Note: the PDK is modified. The flow below ran on IHP SG13G2 with a modified .lib file, in which the cells' delays, pin capacitances and power were randomly rescaled. The results are therefore not those of the original IHP SG13G2. The other PDK files (.lef, .gds, wire RC) are unchanged.

$ cat src/rtl/hcpu_pkg.sv
// Shared definitions for the hiddenCPU sequencer: FSM state encoding and
// default sizing of the program counter.
package hcpu_pkg;

    typedef enum logic {
        SEQ_FETCH = 1'b0,
        SEQ_EXEC  = 1'b1
    } seq_state_e;

    localparam int          PC_W_DEF     = 8;
    localparam int unsigned RESET_PC_DEF = 32'd0;

endpackage

$ cat src/rtl/branch_resolve.sv
// Combinational branch resolution for the sequencer: decides whether a
// branch is taken, computes the next program counter and gates the mov
// datapath so branch-class encodings never write a register.
module branch_resolve
    import hcpu_pkg::*;
#(
    parameter int PC_W = PC_W_DEF
) (
    input  logic            exec_i,
    input  logic            is_mov_op_i,
    input  logic            bcf_i,
    input  logic            bbf_i,
    input  logic            buc_i,
    input  logic            toggle_i,
    input  logic            carry_flag_i,
    input  logic            borrow_flag_i,
    input  logic [PC_W-1:0] pc_i,
    input  logic [7:0]      r3_i,
    output logic            taken_o,
    output logic            toggle_en_o,
    output logic [PC_W-1:0] pc_next_o,
    output logic            mov_en_o
);

    logic            sample_s;
    logic            strobe_any_s;
    logic [PC_W-1:0] offset_s;

    // Strobes only mean something while executing a mov/branch-class opcode.
    assign sample_s     = exec_i & is_mov_op_i;
    assign strobe_any_s = bcf_i | bbf_i | buc_i | toggle_i;
    assign offset_s     = PC_W'(r3_i);

    // Branch condition uses the flags registered before this execute cycle.
    assign taken_o     = sample_s & (buc_i | (bcf_i & carry_flag_i) | (bbf_i & borrow_flag_i));
    assign toggle_en_o = sample_s & toggle_i;
    assign mov_en_o    = sample_s & ~strobe_any_s;

    // Next PC: relative jump when taken (r3 = 0 spins), otherwise sequential.
    always_comb begin
        pc_next_o = pc_i;
        if (taken_o) begin
            pc_next_o = pc_i + offset_s;
        end else begin
            pc_next_o = pc_i + PC_W'(1);
        end
    end

endmodule

$ cat src/rtl/branch_sequencer.sv
// Fetch/execute sequencer for the hiddenCPU core. Owns the program counter,
// carry/borrow flags and output-pin select; resolves branches from the
// mov/branch unit strobes. Optional return-address register is enabled by
// defining BRANCH_SEQ_LINK_REG_EN.
module branch_sequencer
    import hcpu_pkg::*;
#(
    parameter int          PC_W     = PC_W_DEF,
    parameter int unsigned RESET_PC = RESET_PC_DEF
) (
    input  logic            clk,
    input  logic            rst,
    input  logic            instr_valid,
    output logic            instr_ready,
    input  logic            is_mov_op,
    input  logic            bcf,
    input  logic            bbf,
    input  logic            buc,
    input  logic            toggle_out,
    input  logic            alu_flag_we,
    input  logic            carry_in,
    input  logic            borrow_in,
    input  logic [7:0]      r3,
    output logic            mov_en,
`ifdef BRANCH_SEQ_LINK_REG_EN
    output logic [PC_W-1:0] link_pc,
`endif
    output logic [PC_W-1:0] pc,
    output logic            carry_flag,
    output logic            borrow_flag,
    output logic            out_sel,
    output logic            branch_taken
);

    seq_state_e      state_q;
    logic [PC_W-1:0] pc_q;
    logic            carry_q;
    logic            borrow_q;
    logic            out_sel_q;
    logic            branch_taken_q;

    logic            exec_s;
    logic            taken_s;
    logic            toggle_en_s;
    logic [PC_W-1:0] pc_d;

    assign exec_s = (state_q == SEQ_EXEC);

    branch_resolve #(
        .PC_W (PC_W)
    ) u_resolve (
        .exec_i        (exec_s),
        .is_mov_op_i   (is_mov_op),
        .bcf_i         (bcf),
        .bbf_i         (bbf),
        .buc_i         (buc),
        .toggle_i      (toggle_out),
        .carry_flag_i  (carry_q),
        .borrow_flag_i (borrow_q),
        .pc_i          (pc_q),
        .r3_i          (r3),
        .taken_o       (taken_s),
        .toggle_en_o   (toggle_en_s),
        .pc_next_o     (pc_d),
        .mov_en_o      (mov_en)
    );

`ifdef BRANCH_SEQ_LINK_REG_EN
    logic [PC_W-1:0] link_q;

    // Return address captured on every unconditional branch.
    always_ff @(posedge clk or posedge rst) begin
        if (rst) begin
            link_q <= '0;
        end else if (exec_s && is_mov_op && buc) begin
            link_q <= pc_q + PC_W'(1);
        end else begin
            link_q <= link_q;
        end
    end

    assign link_pc = link_q;
`endif

    // Two-state fetch/execute FSM with all architectural registers.
    always_ff @(posedge clk or posedge rst) begin
        if (rst) begin
            state_q        <= SEQ_FETCH;
            pc_q           <= PC_W'(RESET_PC);
            carry_q        <= 1'b0;
            borrow_q       <= 1'b0;
            out_sel_q      <= 1'b0;
            branch_taken_q <= 1'b0;
        end else begin
            case (state_q)
                SEQ_FETCH: begin
                    branch_taken_q <= 1'b0;
                    if (instr_valid) begin
                        state_q <= SEQ_EXEC;
                    end else begin
                        state_q <= SEQ_FETCH;
                    end
                end
                SEQ_EXEC: begin
                    state_q        <= SEQ_FETCH;
                    pc_q           <= pc_d;
                    branch_taken_q <= taken_s;
                    if (alu_flag_we) begin
                        carry_q  <= carry_in;
                        borrow_q <= borrow_in;
                    end else begin
                        carry_q  <= carry_q;
                        borrow_q <= borrow_q;
                    end
                    if (toggle_en_s) begin
                        out_sel_q <= ~out_sel_q;
                    end else begin
                        out_sel_q <= out_sel_q;
                    end
                end
                default: begin
                    state_q        <= SEQ_FETCH;
                    branch_taken_q <= 1'b0;
                end
            endcase
        end
    end

    assign instr_ready  = (state_q == SEQ_FETCH);
    assign pc           = pc_q;
    assign carry_flag   = carry_q;
    assign borrow_flag  = borrow_q;
    assign out_sel      = out_sel_q;
    assign branch_taken = branch_taken_q;

endmodule

$ cat config.mk
export PLATFORM = ihp-sg13g2
export DESIGN_NAME = branch_sequencer
export DESIGN_NICKNAME = d
export VERILOG_FILES = /design/src/rtl/hcpu_pkg.sv /design/src/rtl/branch_resolve.sv /design/src/rtl/branch_sequencer.sv
export SDC_FILE = /design/constraint.sdc
export NUM_CORES = 1
export LEC_CHECK = 0
export ABC_AREA = 1
export BUFFER_PORTS_ARGS = -buffer_cell sg13g2_buf_2
export CAP_MARGIN = 20
export CORE_AREA = 20 20 83 86
export DETAILED_ROUTE_END_ITERATION = 8
export DIE_AREA = 0 0 103 106
export HOLD_SLACK_MARGIN = 0.1
export LIB_FILES = /design/modified/sg13g2_stdcell_typ_1p20V_25C.lib
export PLACE_DENSITY_LB_ADDON = 0.08
export SETUP_SLACK_MARGIN = 0.1
export SKIP_LAST_GASP = 1
export SYNTH_ARGS = -nofsm -noshare
export SYNTH_HDL_FRONTEND = slang
export SYNTH_SLANG_ARGS = --single-unit
$ cat constraint.sdc
create_clock -name clk -period 1.07 [get_ports clk]
set_input_delay 0.107 -clock clk [delete_from_list [all_inputs] [get_ports clk]]
set_output_delay 0.107 -clock clk [all_outputs]
set_load 0.03 [all_outputs]
$ cat ihp-sg13g2_excerpts/config.mk
# Excerpt of ihp-sg13g2/config.mk
# The design's config.mk overrides what is set with ?=.
export DONT_USE_CELLS += \
sg13g2_lgcp_1 \
sg13g2_sighold \
sg13g2_slgcp_1 \
sg13g2_dfrbp_2
export CORE_MARGIN ?= 17.5
export PLACE_DENSITY ?= 0.65
export MIN_ROUTING_LAYER    ?= Metal2
export MAX_ROUTING_LAYER    ?= Metal5
$ cat ihp-sg13g2_excerpts/tech.lef
# Excerpt of ihp-sg13g2/lef/sg13g2_tech.lef
LAYER Metal1
  TYPE ROUTING ;
  DIRECTION HORIZONTAL ;
  PITCH 0.42 ;
  WIDTH 0.16 ;
END Metal1
LAYER Metal2
  TYPE ROUTING ;
  DIRECTION VERTICAL ;
  PITCH 0.48 ;
  WIDTH 0.20 ;
END Metal2
LAYER Metal3
  TYPE ROUTING ;
  DIRECTION HORIZONTAL ;
  PITCH 0.42 ;
  WIDTH 0.20 ;
END Metal3
LAYER Metal4
  TYPE ROUTING ;
  DIRECTION VERTICAL ;
  PITCH 0.48 ;
  WIDTH 0.20 ;
END Metal4
LAYER Metal5
  TYPE ROUTING ;
  DIRECTION HORIZONTAL ;
  PITCH 0.42 ;
  WIDTH 0.20 ;
END Metal5
# Excerpt of ihp-sg13g2/lef/sg13g2_stdcell.lef
SITE CoreSite
  CLASS CORE ;
  SIZE 0.48 BY 3.78 ;
END CoreSite
$ cat ihp-sg13g2_excerpts/setRC.tcl
# Excerpt of ihp-sg13g2/setRC.tcl
# Resistance in kohm and capacitance in pF, per um of wire. Final timing uses extracted values instead.
set_layer_rc -layer Metal2 -resistance 2.53519E-03 -capacitance 1.69121E-04
set_layer_rc -layer Metal3 -resistance 1.54329E-03 -capacitance 1.82832E-04
set_layer_rc -layer Metal4 -resistance 6.31424E-04 -capacitance 1.66454E-04
set_layer_rc -layer Metal5 -resistance 6.84051E-04 -capacitance 8.57431E-05
set_wire_rc -signal -resistance 2.07259E-03 -capacitance 1.73072E-04
set_wire_rc -clock -resistance 2.48603E-03 -capacitance 1.44812E-04
$ cat ihp-sg13g2_excerpts/modified/cells.lib
/* modified .lib (not the original values) */
/* Excerpt of the modified library that the flow read. It holds, for a selection of cell families,
   the type with the most total area after synthesis (run 1). It also covers part of the worst setup
   path after layout (run 1). Some of that path's arcs have their delay table, with only the index
   points near the path's slews and loads. Of an arc's conditions, only those that set its delay on
   the path are kept. Further tables are examples, with their first few index points only.
   Everything else is left out. */
/* /design/modified/sg13g2_stdcell_typ_1p20V_25C.lib (modified) */
library (sg13g2_stdcell_typ_1p20V_25C) {
  delay_model : table_lookup;
  capacitive_load_unit (1,pf);
  leakage_power_unit : "1pW";
  time_unit : "1ns";
  voltage_unit : "1V";
  nom_voltage : 1.2;
  power_lut_template (POWER_7x7ds1) {
    variable_1 : input_transition_time;
    variable_2 : total_output_net_capacitance;
  }
  lu_table_template (TIMING_DELAY_7x7ds1) {
    variable_1 : input_net_transition;
    variable_2 : total_output_net_capacitance;
  }
  power_lut_template (passive_POWER_7x1ds1) {
    variable_1 : input_transition_time;
  }
  cell (sg13g2_a21oi_2) {
    area : 14.5152;
    cell_leakage_power : 141.947;
    pin (Y) {
      direction : "output";
      function : "!((A1*A2)+B1)";
      timing () {
        related_pin : "A1";
        timing_sense : negative_unate;
        timing_type : combinational;
        cell_rise (TIMING_DELAY_7x7ds1) {
          index_1 ("0.0186, 0.0966");
          index_2 ("0.001, 0.0468");
          values ( \
            "0.0256135, 0.107112", \
            "0.0403787, 0.126536" \
          );
        }
      }
      internal_power () {
        related_pin : "B1";
        rise_power (POWER_7x7ds1) {
          index_1 ("0.0186, 0.0966");
          index_2 ("0.001, 0.0468");
          values ( \
            "0.00340889, 0.00419312", \
            "0.00339835, 0.00385391" \
          );
        }
      }
    }
    pin (A1) {
      direction : "input";
      capacitance : 0.00476669;
    }
    pin (A2) {
      direction : "input";
      capacitance : 0.00498583;
    }
    pin (B1) {
      direction : "input";
      capacitance : 0.00462489;
    }
  }
  cell (sg13g2_buf_1) {
    area : 7.2576;
    pin (X) {
      direction : "output";
      function : "A";
      timing () {
        related_pin : "A";
        timing_sense : positive_unate;
        timing_type : combinational;
        cell_rise (TIMING_DELAY_7x7ds1) {
          index_1 ("0.0186, 0.0966");
          index_2 ("0.001, 0.0234");
          values ( \
            "0.0298205, 0.069189", \
            "0.0497846, 0.0895368" \
          );
        }
      }
    }
    pin (A) {
      direction : "input";
      capacitance : 0.00217285;
    }
  }
  cell (sg13g2_buf_8) {
    area : 23.5872;
    cell_leakage_power : 664.982;
    pin (X) {
      direction : "output";
      function : "A";
    }
    pin (A) {
      direction : "input";
      capacitance : 0.00822315;
    }
  }
  cell (sg13g2_dfrbpq_1) {
    area : 48.9888;
    cell_leakage_power : 587.093;
    pin (Q) {
      direction : "output";
      function : "IQ";
    }
    pin (CLK) {
      direction : "input";
      capacitance : 0.00304665;
      internal_power () {
        rise_power (passive_POWER_7x1ds1) {
          index_1 ("0.0186, 0.0966");
          values ( \
            "0.0119305, 0.0115133" \
          );
        }
      }
    }
    pin (D) {
      direction : "input";
      capacitance : 0.00156158;
    }
    pin (RESET_B) {
      direction : "input";
      capacitance : 0.00559533;
    }
    ff (IQ,IQN) {
      clear : "RESET_B'";
      clocked_on : "CLK";
      next_state : "D";
    }
  }
  cell (sg13g2_dfrbpq_2) {
    area : 50.8032;
    pin (Q) {
      direction : "output";
      function : "IQ";
      timing () {
        related_pin : "CLK";
        timing_sense : non_unate;
        timing_type : rising_edge;
        cell_rise (TIMING_DELAY_7x7ds1) {
          index_1 ("0.0186, 0.0966");
          index_2 ("0.001, 0.0468");
          values ( \
            "0.107187, 0.153117", \
            "0.131218, 0.177142" \
          );
        }
      }
    }
    pin (CLK) {
      direction : "input";
      capacitance : 0.00305697;
    }
    pin (D) {
      direction : "input";
      capacitance : 0.00156561;
    }
    pin (RESET_B) {
      direction : "input";
      capacitance : 0.00564379;
    }
    ff (IQ,IQN) {
      clear : "RESET_B'";
      clocked_on : "CLK";
      next_state : "D";
    }
  }
  cell (sg13g2_inv_1) {
    area : 5.4432;
    cell_leakage_power : 49.7725;
    pin (Y) {
      direction : "output";
      function : "!(A)";
      timing () {
        related_pin : "A";
        timing_sense : negative_unate;
        timing_type : combinational;
        cell_fall (TIMING_DELAY_7x7ds1) {
          index_1 ("0.0186, 0.0966");
          index_2 ("0.001, 0.0234");
          values ( \
            "0.0125268, 0.0454534", \
            "0.025001, 0.0742455" \
          );
        }
      }
    }
    pin (A) {
      direction : "input";
      capacitance : 0.00329757;
    }
  }
  cell (sg13g2_mux2_1) {
    area : 18.144;
    cell_leakage_power : 337.484;
    pin (X) {
      direction : "output";
      function : "(!S*A0)+(S*A1)";
      timing () {
        related_pin : "A0";
        timing_sense : positive_unate;
        timing_type : combinational;
        cell_rise (TIMING_DELAY_7x7ds1) {
          index_1 ("0.0186, 0.0966, 0.174");
          index_2 ("0.001, 0.0234, 0.039");
          values ( \
            "0.0513233, 0.0972002, 0.126037", \
            "0.0743939, 0.120487, 0.149386", \
            "0.0900933, 0.136767, 0.165759" \
          );
        }
      }
    }
    pin (A0) {
      direction : "input";
      capacitance : 0.00316983;
    }
    pin (A1) {
      direction : "input";
      capacitance : 0.00328846;
    }
    pin (S) {
      direction : "input";
      capacitance : 0.00575735;
    }
  }
  cell (sg13g2_nand2_1) {
    area : 7.2576;
    cell_leakage_power : 52.8096;
    pin (Y) {
      direction : "output";
      function : "!(A*B)";
    }
    pin (A) {
      direction : "input";
      capacitance : 0.00242418;
    }
    pin (B) {
      direction : "input";
      capacitance : 0.00250162;
    }
  }
  cell (sg13g2_nand2_2) {
    area : 10.8864;
    pin (Y) {
      direction : "output";
      function : "!(A*B)";
      timing () {
        related_pin : "B";
        timing_sense : negative_unate;
        timing_type : combinational;
        cell_fall (TIMING_DELAY_7x7ds1) {
          index_1 ("0.0186, 0.0966, 0.174");
          index_2 ("0.001, 0.0468");
          values ( \
            "0.0375646, 0.149167", \
            "0.0642382, 0.190571", \
            "0.0792135, 0.225907" \
          );
        }
      }
    }
    pin (A) {
      direction : "input";
      capacitance : 0.00469696;
    }
    pin (B) {
      direction : "input";
      capacitance : 0.00479903;
    }
  }
  cell (sg13g2_nor2b_1) {
    area : 9.072;
    cell_leakage_power : 104.206;
    pin (Y) {
      direction : "output";
      function : "!(A+!B_N)";
      timing () {
        related_pin : "A";
        timing_sense : negative_unate;
        timing_type : combinational;
        cell_rise (TIMING_DELAY_7x7ds1) {
          index_1 ("0.0186, 0.0966, 0.174");
          index_2 ("0.001, 0.0234, 0.039");
          values ( \
            "0.0261383, 0.124385, 0.191109", \
            "0.043108, 0.150486, 0.217296", \
            "0.0522561, 0.175233, 0.243097" \
          );
        }
      }
    }
    pin (A) {
      direction : "input";
      capacitance : 0.00342047;
    }
    pin (B_N) {
      direction : "input";
      capacitance : 0.00265114;
    }
  }
  cell (sg13g2_xnor2_1) {
    area : 14.5152;
    cell_leakage_power : 239.563;
    pin (Y) {
      direction : "output";
      function : "!(A^B)";
      timing () {
        related_pin : "B";
        timing_sense : positive_unate;
        timing_type : combinational;
        when : "A";
        cell_rise (TIMING_DELAY_7x7ds1) {
          index_1 ("0.0186, 0.0966, 0.174");
          index_2 ("0.001, 0.0234, 0.039");
          values ( \
            "0.0530961, 0.105219, 0.138609", \
            "0.0782582, 0.131556, 0.165257", \
            "0.0949096, 0.148905, 0.182767" \
          );
        }
      }
      internal_power () {
        related_pin : "B";
        rise_power (POWER_7x7ds1) {
          index_1 ("0.0186, 0.0966, 0.174");
          index_2 ("0.001, 0.0234");
          values ( \
            "0.00676146, 0.00673336", \
            "0.00647485, 0.00660885", \
            "0.00647959, 0.0066207" \
          );
        }
      }
    }
    pin (A) {
      direction : "input";
      capacitance : 0.00545314;
    }
    pin (B) {
      direction : "input";
      capacitance : 0.00493566;
    }
  }
}
# results with the modified .lib
# Yosys cells after proc, flatten, opt, wreduce, memory -nomap -nowiden

Cells that the tools add are included.
Widths: inputs -> output; s select.

Register bits after elaboration: 13
Logic and storage cells: 28

Add/sub/neg operators: 2
Muxes and demuxes: 4
Bitwise logic cells: 14
Reduce and logical (&&, ||, !) cells: 2

Operator list:

| cell                | number |
|---|---|
| $add 8x1->8 const B | 1 |
| $add 8x8->8         | 1 |
| $mux 8              | 1 |
| $and 1x1->1         | 6 |
| $or 1x1->1          | 5 |
| $pmux 1 s2          | 2 |
| $reduce_and 2->1    | 2 |
| $not 1->1           | 3 |
| $mux 1              | 1 |

# Depth between registers and ports, before layout

Gate-level depths: netlist (run 1).

Word-level depth: 5
Mapped depth: 19
Gate-level depth less buffers: 17

# Hierarchy

From an unflattened synthesis (run 1), not the netlist that was laid out.

Cells, all modules: 89
Area, all modules: 1480.6 um^2

By module, submodules not included:

| module           | instances | cells each | area an instance (um^2) |
|---|---|---|---|
| branch_sequencer | 1         | 35         | 936.2 |
| branch_resolve   | 1         | 54         | 544.3 |

# Worst setup path after synthesis (run 1)

Ideal clock, no wire load.

Path kind: reg-to-reg
From: reg carry_q, in the netlist carry_flag
To: reg pc_q[7], in the netlist pc[7]
Setup time: 0.076 ns
Arrival: 0.834 ns
Data required time: 0.994 ns
Slack: 0.160 ns
Stages on the path, launching flop included: 16
Path buffers: 0
Clock period less this slack: 0.910 ns
Path through: dfrbpq_1 -> nand2_1 -> a21oi_2 -> nand2_2 -> xnor2_1 -> a21oi_2 -> inv_1 -> a21oi_2 -> inv_1 -> a21oi_2 -> inv_1 -> a21oi_2 -> inv_1 -> a21oi_2 -> xnor2_1 -> a21oi_1

Longest elaborated chain between the ends: 5

Ends and longest elaborated chain:

| what                     | line                    | source |
|---|---|---|
| start: declaration       | branch_sequencer.sv:37  | `logic carry_q;` |
| start signal: assignment | branch_sequencer.sv:109 | `carry_q <= carry_in;` |
| start signal: assignment | branch_sequencer.sv:112 | `carry_q <= carry_q;` |
| $and 1x1->1              | branch_resolve.sv:35    | `assign taken_o = sample_s & (buc_i \| (bcf_i & carry_flag_i) \| (bbf_i & borrow_flag_i));` |
| $or 1x1->1 (2 in series) | branch_resolve.sv:35    |  |
| $and 1x1->1              | branch_resolve.sv:35    |  |
| $mux 8                   | branch_resolve.sv:42    | `if (taken_o) begin` |
| end signal: assignment   | branch_sequencer.sv:89  | `pc_q <= PC_W'(RESET_PC);` |
| end signal: assignment   | branch_sequencer.sv:106 | `pc_q <= pc_d;` |
| end: declaration         | branch_sequencer.sv:36  | `logic [PC_W-1:0] pc_q;` |

No other way between the ends.
A chain may end at the register's enable or synchronous reset.

# Worst setup path in the final report (run 1)

From: reg state_q, in the netlist exec_s
To: reg pc_q[7], in the netlist pc[7]

Longest elaborated chain between the ends: 3

Ends and longest elaborated chain:

| what                     | line                    | source |
|---|---|---|
| start: declaration       | branch_sequencer.sv:35  | `seq_state_e state_q;` |
| start signal: assignment | branch_sequencer.sv:88  | `state_q <= SEQ_FETCH;` |
| start signal: assignment | branch_sequencer.sv:99  | `state_q <= SEQ_EXEC;` |
| start signal: assignment | branch_sequencer.sv:101 | `state_q <= SEQ_FETCH;` |
| $and 1x1->1              | branch_resolve.sv:30    | `assign sample_s = exec_i & is_mov_op_i;` |
| $and 1x1->1              | branch_resolve.sv:35    |  |
| $mux 8                   | branch_resolve.sv:42    |  |

Several ways; a longest one is shown, not always the timed one.

# Cells and area after synthesis (run 1), for the excerpt's cell types

Instances and area:

| library cell    | number | area of all instances (um^2) |
|---|---|---|
| dfrbpq_1        | 13     | 636.9 |
| xnor2_1         | 8      | 116.1 |
| a21oi_2         | 7      | 101.6 |
| nor2b_1         | 9      | 81.6 |
| inv_1           | 13     | 70.8 |
| buf_8           | 2      | 47.2 |
| mux2_1          | 2      | 36.3 |
| nand2_1         | 5      | 36.3 |
| nand2_2         | 3      | 32.7 |
| buf_1           | 1      | 7.3 |
| other types (5) | 28     | 286.7 |
| all cells       | 91     | 1453.3 |

# Slew, load and delay along the final worst setup path (run 1)

With extracted wires. A load is pins plus wire; the timer also models wire resistance, so a delay can differ from the table's value at that load.

Path kind: reg-to-reg
Clock arrival at the launching flip-flop: 0.1030 ns

Arc by arc:

| library cell | pins     | edge in and out | wire delay to the input (ns) | input slew (ns) | output load (pF) | cell delay (ns) |
|---|---|---|---|---|---|---|
| dfrbpq_2     | CLK -> Q | rise -> rise    | 0.0000                       | 0.0489          | 0.0126           | 0.1281 |
| nand2_2      | B -> Y   | rise -> fall    | 0.0001                       | 0.0251          | 0.0100           | 0.0619 |
| a21oi_2      | B1 -> Y  | fall -> rise    | 0.0001                       | 0.0452          | 0.0222           | 0.0684 |
| buf_1        | A -> X   | rise -> rise    | 0.0001                       | 0.0695          | 0.0062           | 0.0520 |
| buf_1        | A -> X   | rise -> rise    | 0.0000                       | 0.0215          | 0.0055           | 0.0384 |
| a21oi_2      | A1 -> Y  | rise -> fall    | 0.0000                       | 0.0189          | 0.0124           | 0.0362 |
| a21oi_2      | A2 -> Y  | fall -> rise    | 0.0001                       | 0.0322          | 0.0104           | 0.0502 |
| inv_1        | A -> Y   | rise -> fall    | 0.0001                       | 0.0404          | 0.0059           | 0.0241 |
| a21oi_2      | A1 -> Y  | fall -> rise    | 0.0000                       | 0.0173          | 0.0114           | 0.0438 |
| inv_1        | A -> Y   | rise -> fall    | 0.0001                       | 0.0435          | 0.0059           | 0.0249 |
| a21oi_2      | A1 -> Y  | fall -> rise    | 0.0001                       | 0.0178          | 0.0101           | 0.0417 |
| inv_1        | A -> Y   | rise -> fall    | 0.0001                       | 0.0415          | 0.0055           | 0.0237 |
| a21oi_2      | A1 -> Y  | fall -> rise    | 0.0000                       | 0.0167          | 0.0082           | 0.0379 |
| inv_1        | A -> Y   | rise -> fall    | 0.0001                       | 0.0370          | 0.0057           | 0.0231 |
| a21oi_2      | A1 -> Y  | fall -> rise    | 0.0000                       | 0.0166          | 0.0090           | 0.0395 |
| inv_1        | A -> Y   | rise -> fall    | 0.0001                       | 0.0389          | 0.0068           | 0.0254 |
| a21oi_2      | A1 -> Y  | fall -> rise    | 0.0001                       | 0.0189          | 0.0058           | 0.0342 |
| xnor2_1      | B -> Y   | rise -> rise    | 0.0000                       | 0.0322          | 0.0037           | 0.0638 |
| a21oi_1      | A1 -> Y  | rise -> fall    | 0.0000                       | 0.0494          | 0.0033           | 0.0366 |

Arrival: 0.9580 ns
Data required time: 1.1038 ns
Slack: 0.1457 ns

# results with the modified .lib
==> results of run 1 <==
==> logic make-up (layout without fill, tap and decap cells) <==
logic type / Yosys count / in the layout / share of synthesized area, %
and+or+nand+nor: 27 / 27 / 16.2
AOI/OAI and AO/OA: 18 / 18 / 13.9
xor gates and xnor gates: 15 / 15 / 15.0
buffers and inverters: 16 / 64 / 8.61
muxes: 2 / 2 / 2.50
DFF: 13 / 13 / 43.8
==> layout make-up <==
class,instances,area [µm²],share of cell area (%)
clock buffer,3,27.2,1.46
clock inverter,1,5.44,0.291
inverter,13,70.8,3.79
multi-input combinational,62,700,37.5
sequential,13,640,34.3
timing repair buffer,47,425,22.7
==> synthesized netlist by cell type, drive strengths merged <==
master  instances  area share (%)
mux2            2             2.5
inv            13             4.9
nor2            8             4.0
nor3            1             1.1
nor2b           9             5.6
a21oi          18              14
dfrbpq         13              44
buf             3             3.7
xor2            7             7.0
nor4            1            0.75
xnor2           8             8.0
nand2           8             4.7
==> layer usage <==
layer   vias to the layer above  GRT usage, %  part of all wire, %
Metal3                        2          6.39                   45
Metal1                      389             -                    -
Metal2                      276          8.92                   55
Metal5                        -             0                    0
Metal4                        0             0                 0.18
==> stage by stage <==
stage | instance area, µm² | utilization (%) | worst slack [ns] | cells | hold WS (ns)
after floorplan | 1450 | - | 0.160 | 91 | 0.169
final | 1870 | 49.5 | 0.146 | 139 | 0.119
after detailed placement | 1720 | 45.5 | 0.0861 | 124 | 0.175
after CTS | 1770 | 46.9 | 0.103 | 129 | 0.116
after global routing | 1870 | 49.5 | 0.0839 | 139 | 0.115
after global placement | 1720 | 45.5 | 0.0977 | 124 | 0.172
==> flip-flops by register name (all words and copies together), names as in the netlist <==
signal,count
pc,8
borrow_flag,1
branch_taken,1
carry_flag,1
exec_s,1
out_sel,1
==> worst paths after layout <==
check	to	slack [ns]	cells past startpoint
worst max-delay path	pc[7]	0.15	18
worst max register to register	pc[7]	0.15	18
worst min-delay path	borrow_flag	0.12	2
worst min register to register	out_sel	0.18	1
min in group asynchronous	carry_flag	0.22	2
max in group asynchronous	pc[5]	0.69	3
==> where the power goes <==
group,switching [mW],total [mW],internal (mW)
sequential,0.0930,1.04,0.950
clock,0.110,0.161,0.0507
combinational,0.440,0.787,0.348
==> cell usage in the layout, fill, tap and decap left out, drive strengths merged <==
cell type and instances:
a21oi 18, nor2b 9, nand2 8, dlygate4sd3 1, dfrbpq 13, nor2 8
nor4 1, mux2 2, inv 14, nor3 1, xnor2 8, xor2 7
buf 49
==> timing repair <==
| action | CTS | global route |
|---|---|---|
| endpoints found under the setup margin | 1 | 2 |
| resized for setup | 1 | 6 |
| pin swaps | 0 | 5 |
| hold buffers | 1 | 0 |
| setup buffers | 0 | 10 |
| hold endpoints to repair | 1 | 0 |
==> results.md, run 1 <==
* Status: finished clean
* Most frequent CP cell: a21oi_2
* Clock Latency Late Sink at 0.10 ns
* CP startpoint kind: register
* Leak pwr at 158 nW
* Setup TNS at 0 ns
* Hold Path Class: input pin to register
* PD cells at 1070 nW/µm²
* Share of post-route cells with drive strength above 1 at 36.7%
* Clock sink count at 13
* Worst vdd ir at 8.98 mV
* Final setup violation count at 0
* CP peak stage delay at 0.13 ns
* Worst setup EP type: register
* Synth-to-layout area growth at 28.6%
* Syn Inst Count at 91
* 1st-iter DRT viols at 21
* Critical Setup Path Class: register to register
* Metal2 WL at between 1.5 and 2 mm
* Fmax at 1080 MHz
* Buffers on Ports at 32
* Worst path cell trace: nand2_2 > a21oi_2 > buf_1 > buf_1 > a21oi_2 > a21oi_2 > inv_1 > a21oi_2 > inv_1 > a21oi_2 > inv_1 > a21oi_2 > inv_1 > a21oi_2 > inv_1 > a21oi_2 > xnor2_1 > a21oi_1
* Core Area at 3770 µm²
* Max-fanout violation count at 0
* Syn. warnings at 1
* Slowest cell on crit path: dfrbpq_2
* Hold path start: borrow_in
* I/O pin count at 33
* Cell Rows at 16
* Inserted Diodes at 0
* Largest net degree at the start of global routing at 9
* Wire length on Metal3 at approximately 1.3 mm
* Routed WL per cell at 20.4 µm
* Required time of the critical path at 1.10 ns
* Vias in the first global route at 730
* Post-route DRC at 0
* Tmin final at between 0.9 and 1 ns
* Hpwl dp at 2.32 mm
* Hold Violations, Final at 0
* Seq/Total Area, Yosys at 43.8%
* GRT Total Usage at roughly 3.7%
* TritonCTS Buffers at 3
* Metal4 routed WL at around 5 µm
* Syn nets at 110
* Tot Pwr at 1.99 mW
* Via count at ~670
* Drt total wl at 2.84 mm
* Fill count at 238
* CTS max path bufs at 2
* CTS tree: built
* Root buf cell: buf_2
* Clk_skew at 0.000153 ns
* Max-slew violations at 0
* FF-to-FF Start: exec_s
* CP Max Fanout at 4
* Seq cells post-synth at 13
* Cell Area, Synth at between 1000 and 1500 µm²
* Antenna violations before repair at 0
* Synth unique cells at 15
* Critical path arrival at around 0.96 ns
* Routed Antenna Nets at 0
* Drt pass-1 iters at 2
* First-pass GRT wire length at 4.33 mm
* Critical path origin: exec_s
* TAP cells at 0
* Worst Tran Pin Value at 0.131 ns
* Chip height at 106 µm
* Starting density of the core at 38.5%
* H-tree depth at 1
* Global route overflow at 0
* Final #Nets at ~160
* Tcrit/Tclk final at roughly 86%
* WP buf/inv at 7
* Top cell family by delay on the critical path: compound AO/OA/AOI/OAI gates
* Syn Area/Cell at 16.0 µm²
* Clock slew at the register clock pins of the worst setup and hold paths at 0.05 ns
* Die area at approximately 11000 µm²
* Die Width at 103 µm
* Max_slew headroom at 94.8%
* RSZ-0062 raised after global routing: true
* Vias per cell at 4.80
* Max_cap viols at 0
* Placer Congestion at 0.516
(Power assumes the default switching activity.)
==> run 2, diff against run 1 <==
SYNTH_HIERARCHICAL = 1   (was default)
# results with the modified .lib
==> results.md, run 2 <==
* TAP cells at 0 (unchanged)
* Fin cells at 155 (+12%)
* Max_slew headroom at 94.3% (-0.45 points)
* Global route overflow at 0 (unchanged)
* R2R depth at 18 (unchanged)
* TritonCTS Buffers at 3 (unchanged)
* GRT Total Usage at 4.06% (+0.32 points)
* Hold endpoint: borrow_flag
* Max-fanout violation count at 0 (unchanged)
* CP Max Fanout at 6 (+2)
* Most frequent CP cell: buf_1
* Cell with the most instances after synthesis: inv_1
* Most area-hungry cell type in the Yosys netlist: dfrbpq_1
* Critical path origin: exec_s
* Pre-CTS setup slack at 0.0553 ns (-0.0308 ns)
* Vias per cell at 4.68 (-2.5%)
* Seq cells post-synth at 13 (unchanged)
* Syn Area/Cell at 16.6 µm² (+4.2%)
* Finished Cell Area at 2080 µm² (+11%)
* Die area at 10900 µm² (unchanged)
* CP peak stage delay at 0.13 ns (about the same)
* Vias in the first global route at 738 (+1.1%)
* Cell Rows at 16 (unchanged)
* Most common library cells after synthesis: inv_1, dfrbpq_1, xnor2_1, nor2b_1, a21oi_1
* Setup TNS at 0 ns (unchanged)
* Clock sink count at 13 (unchanged)
* Max_cap viols at 0 (unchanged)
* Fmax at 1040 MHz (-4.1%)
* Routed WL per cell at 20.8 µm (+1.9%)
* Max-slew violations at 0 (unchanged)
* Top cell family by delay on the critical path: buffers and inverters
* Syn Inst Count at 89 (-2.2%)
* Worst path cell trace: nand2_2 > a21oi_2 > buf_8 > buf_1 > a21oi_1 > inv_1 > a21oi_2 > inv_1 > a21oi_2 > buf_1 > buf_1 > buf_1 > buf_2 > buf_2 > buf_1 > buf_1 > xnor2_1 > mux2_1
* RSZ-0062 raised after global routing: true
* Die Width at 103 µm (unchanged)
* FF-to-FF Start: exec_s
* CP startpoint kind: register
* Drt total wl at 3.22 mm (+14%)
* Storage cell area at 640 µm² (unchanged)
* Syn nets at 108 (-1.8%)
* Net Sw Frac at 31.3% (-0.95 points)
* Fin worst setup slack at 0.106 ns (-0.0393 ns)
* Drt pass-1 iters at 4 (+2)
* Synth-to-layout area growth at 40.3%
* Core Area at 3770 µm² (unchanged)
* Hold Path Class: input pin to register
* Worst hold path stage count at 3 (+1)
* Routing usage on Metal3 at 5.69% (-0.69 points)
* Largest net degree at the start of global routing at 9 (unchanged)
* Power Internal at 1.52 mW (+13%)
* Status: finished clean
* Required time of the critical path at 1.10 ns (about the same)
* Comb power frac at 43.5% (+4.0 points)
* Slowest cell on crit path: dfrbpq_1
* Tmin final at 0.964 ns (+0.0393 ns)
* Final setup violation count at 0 (unchanged)
* Clock slew at the register clock pins of the worst setup and hold paths at 0.05 ns (about the same)
* Tcrit/Tclk final at 90.1% (+3.7 points)
* Clock Latency Late Sink at 0.10 ns (about the same)
* Leading cell types in the layout, fill and taps excluded: buf_2, buf_1, inv_1
* Critical path arrival at 0.99 ns (+0.03 ns)
* Hold path start: alu_flag_we
* Starting density of the core at 39.2% (+0.72 points)
* Leak pwr at 139 nW (-12%)
* WP buf/inv at 11 (+4)
* Clk_skew at 0.00253 ns (+0.00237 ns)
* H-tree depth at 1 (unchanged)
* Antenna violations before repair at 0 (unchanged)
* Worst Tran Pin Value at 0.142 ns (+0.0113 ns)
* Worst vdd ir at 5.44 mV (-39%)
* I/O pin count at 33 (unchanged)
* Clock network fraction of total power at 7.2% (-0.9 points)
* Fill count at 238 (unchanged)
* Most used routing layer: Metal2
* Routed Antenna Nets at 0 (unchanged)
* Hold Violations, Final at 0 (unchanged)
* Part of the power in registers at 49.4% (-3.0 points)
* Metal2 Use GR at 11.4% (+2.5 points)
* Worst r2r dst: pc[3]
* Final #Nets at 175 (+10%)
* DP Area at 1760 µm² (+2.6%)
* Buffers on Ports at 32 (unchanged)
* PD cells at 1070 nW/µm² (+0.16%)
* Hpwl dp at 2.45 mm (+5.7%)
* Share of post-route cells with drive strength above 1 at 36.1% (-0.56 points)
* Final Core Density at 55.0% (+5.5 points)
* 1st-iter DRT viols at 25 (+19%)
* Root buf cell: buf_2
* Worst R2R Setup Slack at 0.11 ns (-0.04 ns)
* Seq/Total Area, Yosys at 43.0% (-0.81 points)
* Cell Area, Synth at 1480 µm² (+1.9%)
* Worst setup EP type: register
* Max FFs per register at 8 (unchanged)
* Top post-synthesis cells by area: dfrbpq_1, xnor2_1, mux2_1
* Multi-input gate area at 742 µm² (+6.0%)
* Metal4 GRT Util at 0% (unchanged)
* Synth unique cells at 15 (unchanged)
* Post-synth top area share at 43.0% (-0.81 points)
* Net Sw Power at 0.694 mW (+8.1%)
* Most common cell after layout, fill and taps aside: buf_2
* CTS max path bufs at 2 (unchanged)
* Inserted Diodes at 0 (unchanged)
* Critical Setup Path Class: register to register
* Post-route DRC at 0 (unchanged)
* Placer Congestion at 0.499 (-3.4%)
* First-pass GRT wire length at 4.78 mm (+10%)
* Syn. warnings at 4 (+3)
* Placed Cells at 125 (+0.81%)
* Primary FF master, synth: dfrbpq_1
* CTS tree: built
* Chip height at 106 µm (unchanged)
* Via count at 725 (+8.7%)
==> run 2: changes by cell type in the layout (fill, tap and decap cells not counted), sizes merged <==
| cell | delta |
|---|---|
| inv | +2 |
| xor2 | -6 |
| nor2 | -6 |
| xnor2 | +5 |
| nand2 | +1 |
| dlygate4sd3 | +2 |
| nor3 | +1 |
| mux2 | +6 |
| nor2b | +1 |
| buf | +14 |
| a21oi | -4 |
==> run 2: power by group through the flow <==
stage	registers, mW	logic [mW]	clock network (mW)
floorplan	1.25	0.473	0
global placement	1.10	0.830	0
detailed placement	1.10	0.846	0
CTS	1.09	0.900	0.170
global route	1.12	1.05	0.183
finish	1.09	0.963	0.159
==> run 2: cell type report <==
class,instances,area share [%]
inverters,15,4.02
multi-input cells,60,35.7
flip-flops and latches,13,30.8
repair buffers,63,27.9
clock inverters,1,0.262
clock buffers,3,1.31
==> run 2: worst register-to-register path, stage delays in order (launching register included) <==
cell      delay (ns)
dfrbpq_1        0.13
nand2_2         0.07
a21oi_2         0.05
buf_8           0.05
buf_1           0.04
a21oi_1         0.04
inv_1           0.02
a21oi_2         0.03
inv_1           0.02
a21oi_2         0.04
buf_1           0.04
buf_1           0.03
buf_1           0.04
buf_2           0.04
buf_2           0.04
buf_1           0.04
buf_1           0.04
xnor2_1         0.07
mux2_1          0.08
==> run 2: cell families (layout without fill, tap and decap cells) <==
kind of cell | count (synthesis) | after routing | share of synthesized area, %
buffers and inverters | 16 | 82 | 8.58
AO/OA/AOI/OAI | 14 | 14 | 10.8
XOR/XNOR | 14 | 14 | 13.7
AND/OR/NAND/NOR | 24 | 24 | 14.0
flip-flops | 13 | 13 | 43.0
multiplexers | 8 | 8 | 9.93
==> run 2: layer usage <==
metal	wire [µm]	share of wire, %
Metal5	0	0
Metal4	2	0.062
Metal3	1180	37
Metal2	2040	63
==> run 2: worst max-delay path by stage <==
stage | depth (start not counted) | to | slack, ns
floorplan | 15 | pc[7] | 0.10
global placement | 16 | pc[7] | 0.08
detailed placement | 16 | pc[7] | 0.06
CTS | 15 | pc[7] | 0.09
global route | 18 | pc[7] | 0.05
finish | 18 | pc[3] | 0.11
==> run 2: through the flow <==
stage          total power [mW]  hold WS, ns
2_1_floorplan              1.72        0.167
6_report                   2.22        0.116
3_5_place_dp               1.95        0.172
3_3_place_gp               1.93        0.171
4_1_cts                    2.16        0.111
5_1_grt                    2.35        0.111
==> run 2: timing repair <==
item / in CTS / in global routing
setup endpoints to repair: 1 / 4
hold endpoints to repair: 3 / 0
setup buffers: 11 / 12
resized for setup: 1 / 10
hold buffers: 3 / 0
pin swaps: 5 / 7
==> run 3, diff against run 2 <==
--- a/config.mk
+++ b/config.mk
@@ -8,3 +8,3 @@
 export ABC_AREA = 1
-export BUFFER_PORTS_ARGS = -buffer_cell sg13g2_buf_2
+export BUFFER_PORTS_ARGS = -buffer_cell sg13g2_buf_4
 export CAP_MARGIN = 20
--- a/constraint.sdc
+++ b/constraint.sdc
@@ -3,2 +3,2 @@
 set_output_delay 0.107 -clock clk [all_outputs]
-set_load 0.03 [all_outputs]
+set_load 0.05 [all_outputs]
# results with the modified .lib
==> results.md, run 3 (same netlist as run 2, synthesis figures left out) <==
* Status: finished clean
* Required time of the critical path at 1.10 ns (about the same)
* Leading cell types in the layout, fill and taps excluded: buf_4, inv_1, buf_1
* Chip height at 106 µm (unchanged)
* Hold Violations, Final at 0 (unchanged)
* FF-to-FF Start: carry_flag
* Wire length on Metal3 at 1.17 mm (-0.51%)
* Metal4 routed WL at 33 µm (+1600%)
* Hold path start: borrow_in
* Most common cell after layout, fill and taps aside: buf_4
* Critical path origin: carry_flag
* CP Max Fanout at 6 (unchanged)
* Fin worst setup slack at 0.103 ns (-0.00389 ns)
* Core Area at 3770 µm² (unchanged)
* Die area at 10900 µm² (unchanged)
* Fill count at 215 (-9.7%)
* Via count at 687 (-5.2%)
* Final #Nets at 163 (-6.9%)
* Cell Rows at 16 (unchanged)
* Setup TNS at 0 ns (unchanged)
* Vias in the first global route at 706 (-4.3%)
* CP startpoint kind: register
* Routed Antenna Nets at 0 (unchanged)
* TritonCTS Buffers at 3 (unchanged)
* Root buf cell: buf_2
* Clk_skew at 0.000292 ns (-0.00223 ns)
* Clock Latency Late Sink at 0.10 ns (about the same)
* Post-route DRC at 0 (unchanged)
* Leak pwr at 144 nW (+3.0%)
* Tot Pwr at 2.41 mW (+8.7%)
* Hold Path Class: input pin to register
* Synth-to-layout area growth at 44.1%
* Storage cell area at 642 µm² (+0.28%)
* Share of post-route cells with drive strength above 1 at 37.1% (+0.93 points)
* PD cells at 1130 nW/µm² (+5.8%)
* First-pass GRT wire length at 4.63 mm (-3.2%)
* Worst setup EP type: register
* Max_cap viols at 0 (unchanged)
* Max FFs per register at 8 (unchanged)
* Starting density of the core at 39.2% (unchanged)
* Drt total wl at 3.03 mm (-6.1%)
* Die Width at 103 µm (unchanged)
* Vias per cell at 4.80 (+2.7%)
* Drt pass-1 iters at 4 (unchanged)
* GRT Total Usage at 3.99% (-0.067 points)
* Tmin final at 0.967 ns (+0.00389 ns)
* I/O pin count at 33 (unchanged)
* Largest net degree at the start of global routing at 9 (unchanged)
* 1st-iter DRT viols at 34 (+36%)
* Worst vdd ir at 7.99 mV (+47%)
* Clock slew at the register clock pins of the worst setup and hold paths at 0.05 ns (about the same)
* H-tree depth at 1 (unchanged)
* Placer Congestion at 0.493 (-1.2%)
* CTS tree: built
* Routed WL per cell at 21.2 µm (+1.8%)
* CTS max path bufs at 2 (unchanged)
* Fmax at 1030 MHz (-0.40%)
* Max-fanout violation count at 0 (unchanged)
* Inserted Diodes at 0 (unchanged)
* Metal2 WL at 1.82 mm (-11%)
* TAP cells at 0 (unchanged)
* Buffers on Ports at 32 (unchanged)
* Global route overflow at 0 (unchanged)
* Worst Tran Pin Value at 0.137 ns (-0.00482 ns)
* Final setup violation count at 0 (unchanged)
* Tcrit/Tclk final at 90.4% (+0.36 points)
* RSZ-0062 raised after global routing: true
* Antenna violations before repair at 0 (unchanged)
* Critical Setup Path Class: register to register
* Clock sink count at 13 (unchanged)
* Hpwl dp at 2.41 mm (-1.6%)
* Critical path arrival at 1.00 ns (about the same)
* Max_slew headroom at 94.5% (+0.19 points)
* Multi-input gate area at 738 µm² (-0.49%)
* Pre-CTS setup slack at 0.0228 ns (-0.0325 ns)
* Max-slew violations at 0 (unchanged)
## run 3: cell types whose count changed in the layout (fill, tap and decap cells not counted), sizes merged
cell | before | now
dlygate4sd3 | 3 | 2
buf | 63 | 52
## run 3: what timing repair did
item / 4_1_cts / 5_1_grt
setup buffers: 4 / 10
pin swaps: 2 / 3
setup endpoints to repair: 2 / 2
hold buffers: 2 / 0
endpoints found under the hold margin: 2 / 0
resized for setup: 2 / 3
## run 3: worst max-delay path, stage by stage, from the launching register on
cell	delay, ns
dfrbpq_2	0.13
nand2_2	0.05
a21oi_2	0.04
buf_8	0.05
nand2_2	0.05
xnor2_1	0.09
buf_1	0.05
buf_1	0.04
buf_1	0.04
buf_1	0.04
buf_1	0.04
buf_1	0.03
buf_1	0.03
buf_1	0.04
buf_2	0.04
xnor2_1	0.07
mux2_1	0.07
## run 3: final timing paths
path                                to  slack [ns]  depth (start not counted)
min in group asynchronous        pc[5]        0.21                          2
min                        borrow_flag        0.11                          3
max reg2reg                      pc[2]        0.10                         16
max in group asynchronous      out_sel        0.70                          3
max                              pc[2]        0.10                         16
min reg2reg                 carry_flag        0.18                          2
## run 3: final cells by class
type,count,area share [%]
Multi-Input combinational cell,60,34.6
Sequential cell,13,30.1
Timing Repair Buffer,51,29.9
Inverter,15,3.83
Clock buffer,3,1.28
Clock inverter,1,0.255
## run 3: metrics by stage
step | hold slack (ns) | cells | util, % | instance area (µm²)
finish | 0.107 | 143 | 56.5 | 2130
floorplan | 0.168 | 89 | - | 1490
global route | 0.103 | 143 | 56.5 | 2130
CTS | 0.103 | 133 | 54.3 | 2050
global placement | 0.172 | 123 | 51.1 | 1930
detailed placement | 0.175 | 123 | 51.1 | 1930
## run 3: routing by layer
layer   track usage (%)  share of wire [%]  up-vias
Metal1                -                  -      400
Metal2             10.7                 60      277
Metal3             5.96                 39       10
Metal4                0                1.1        0
Metal5                0                  0        -
## run 3: report_power, final
part           switching [mW]  internal, mW
clock network           0.100        0.0505
logic                   0.610         0.546
registers               0.118         0.985
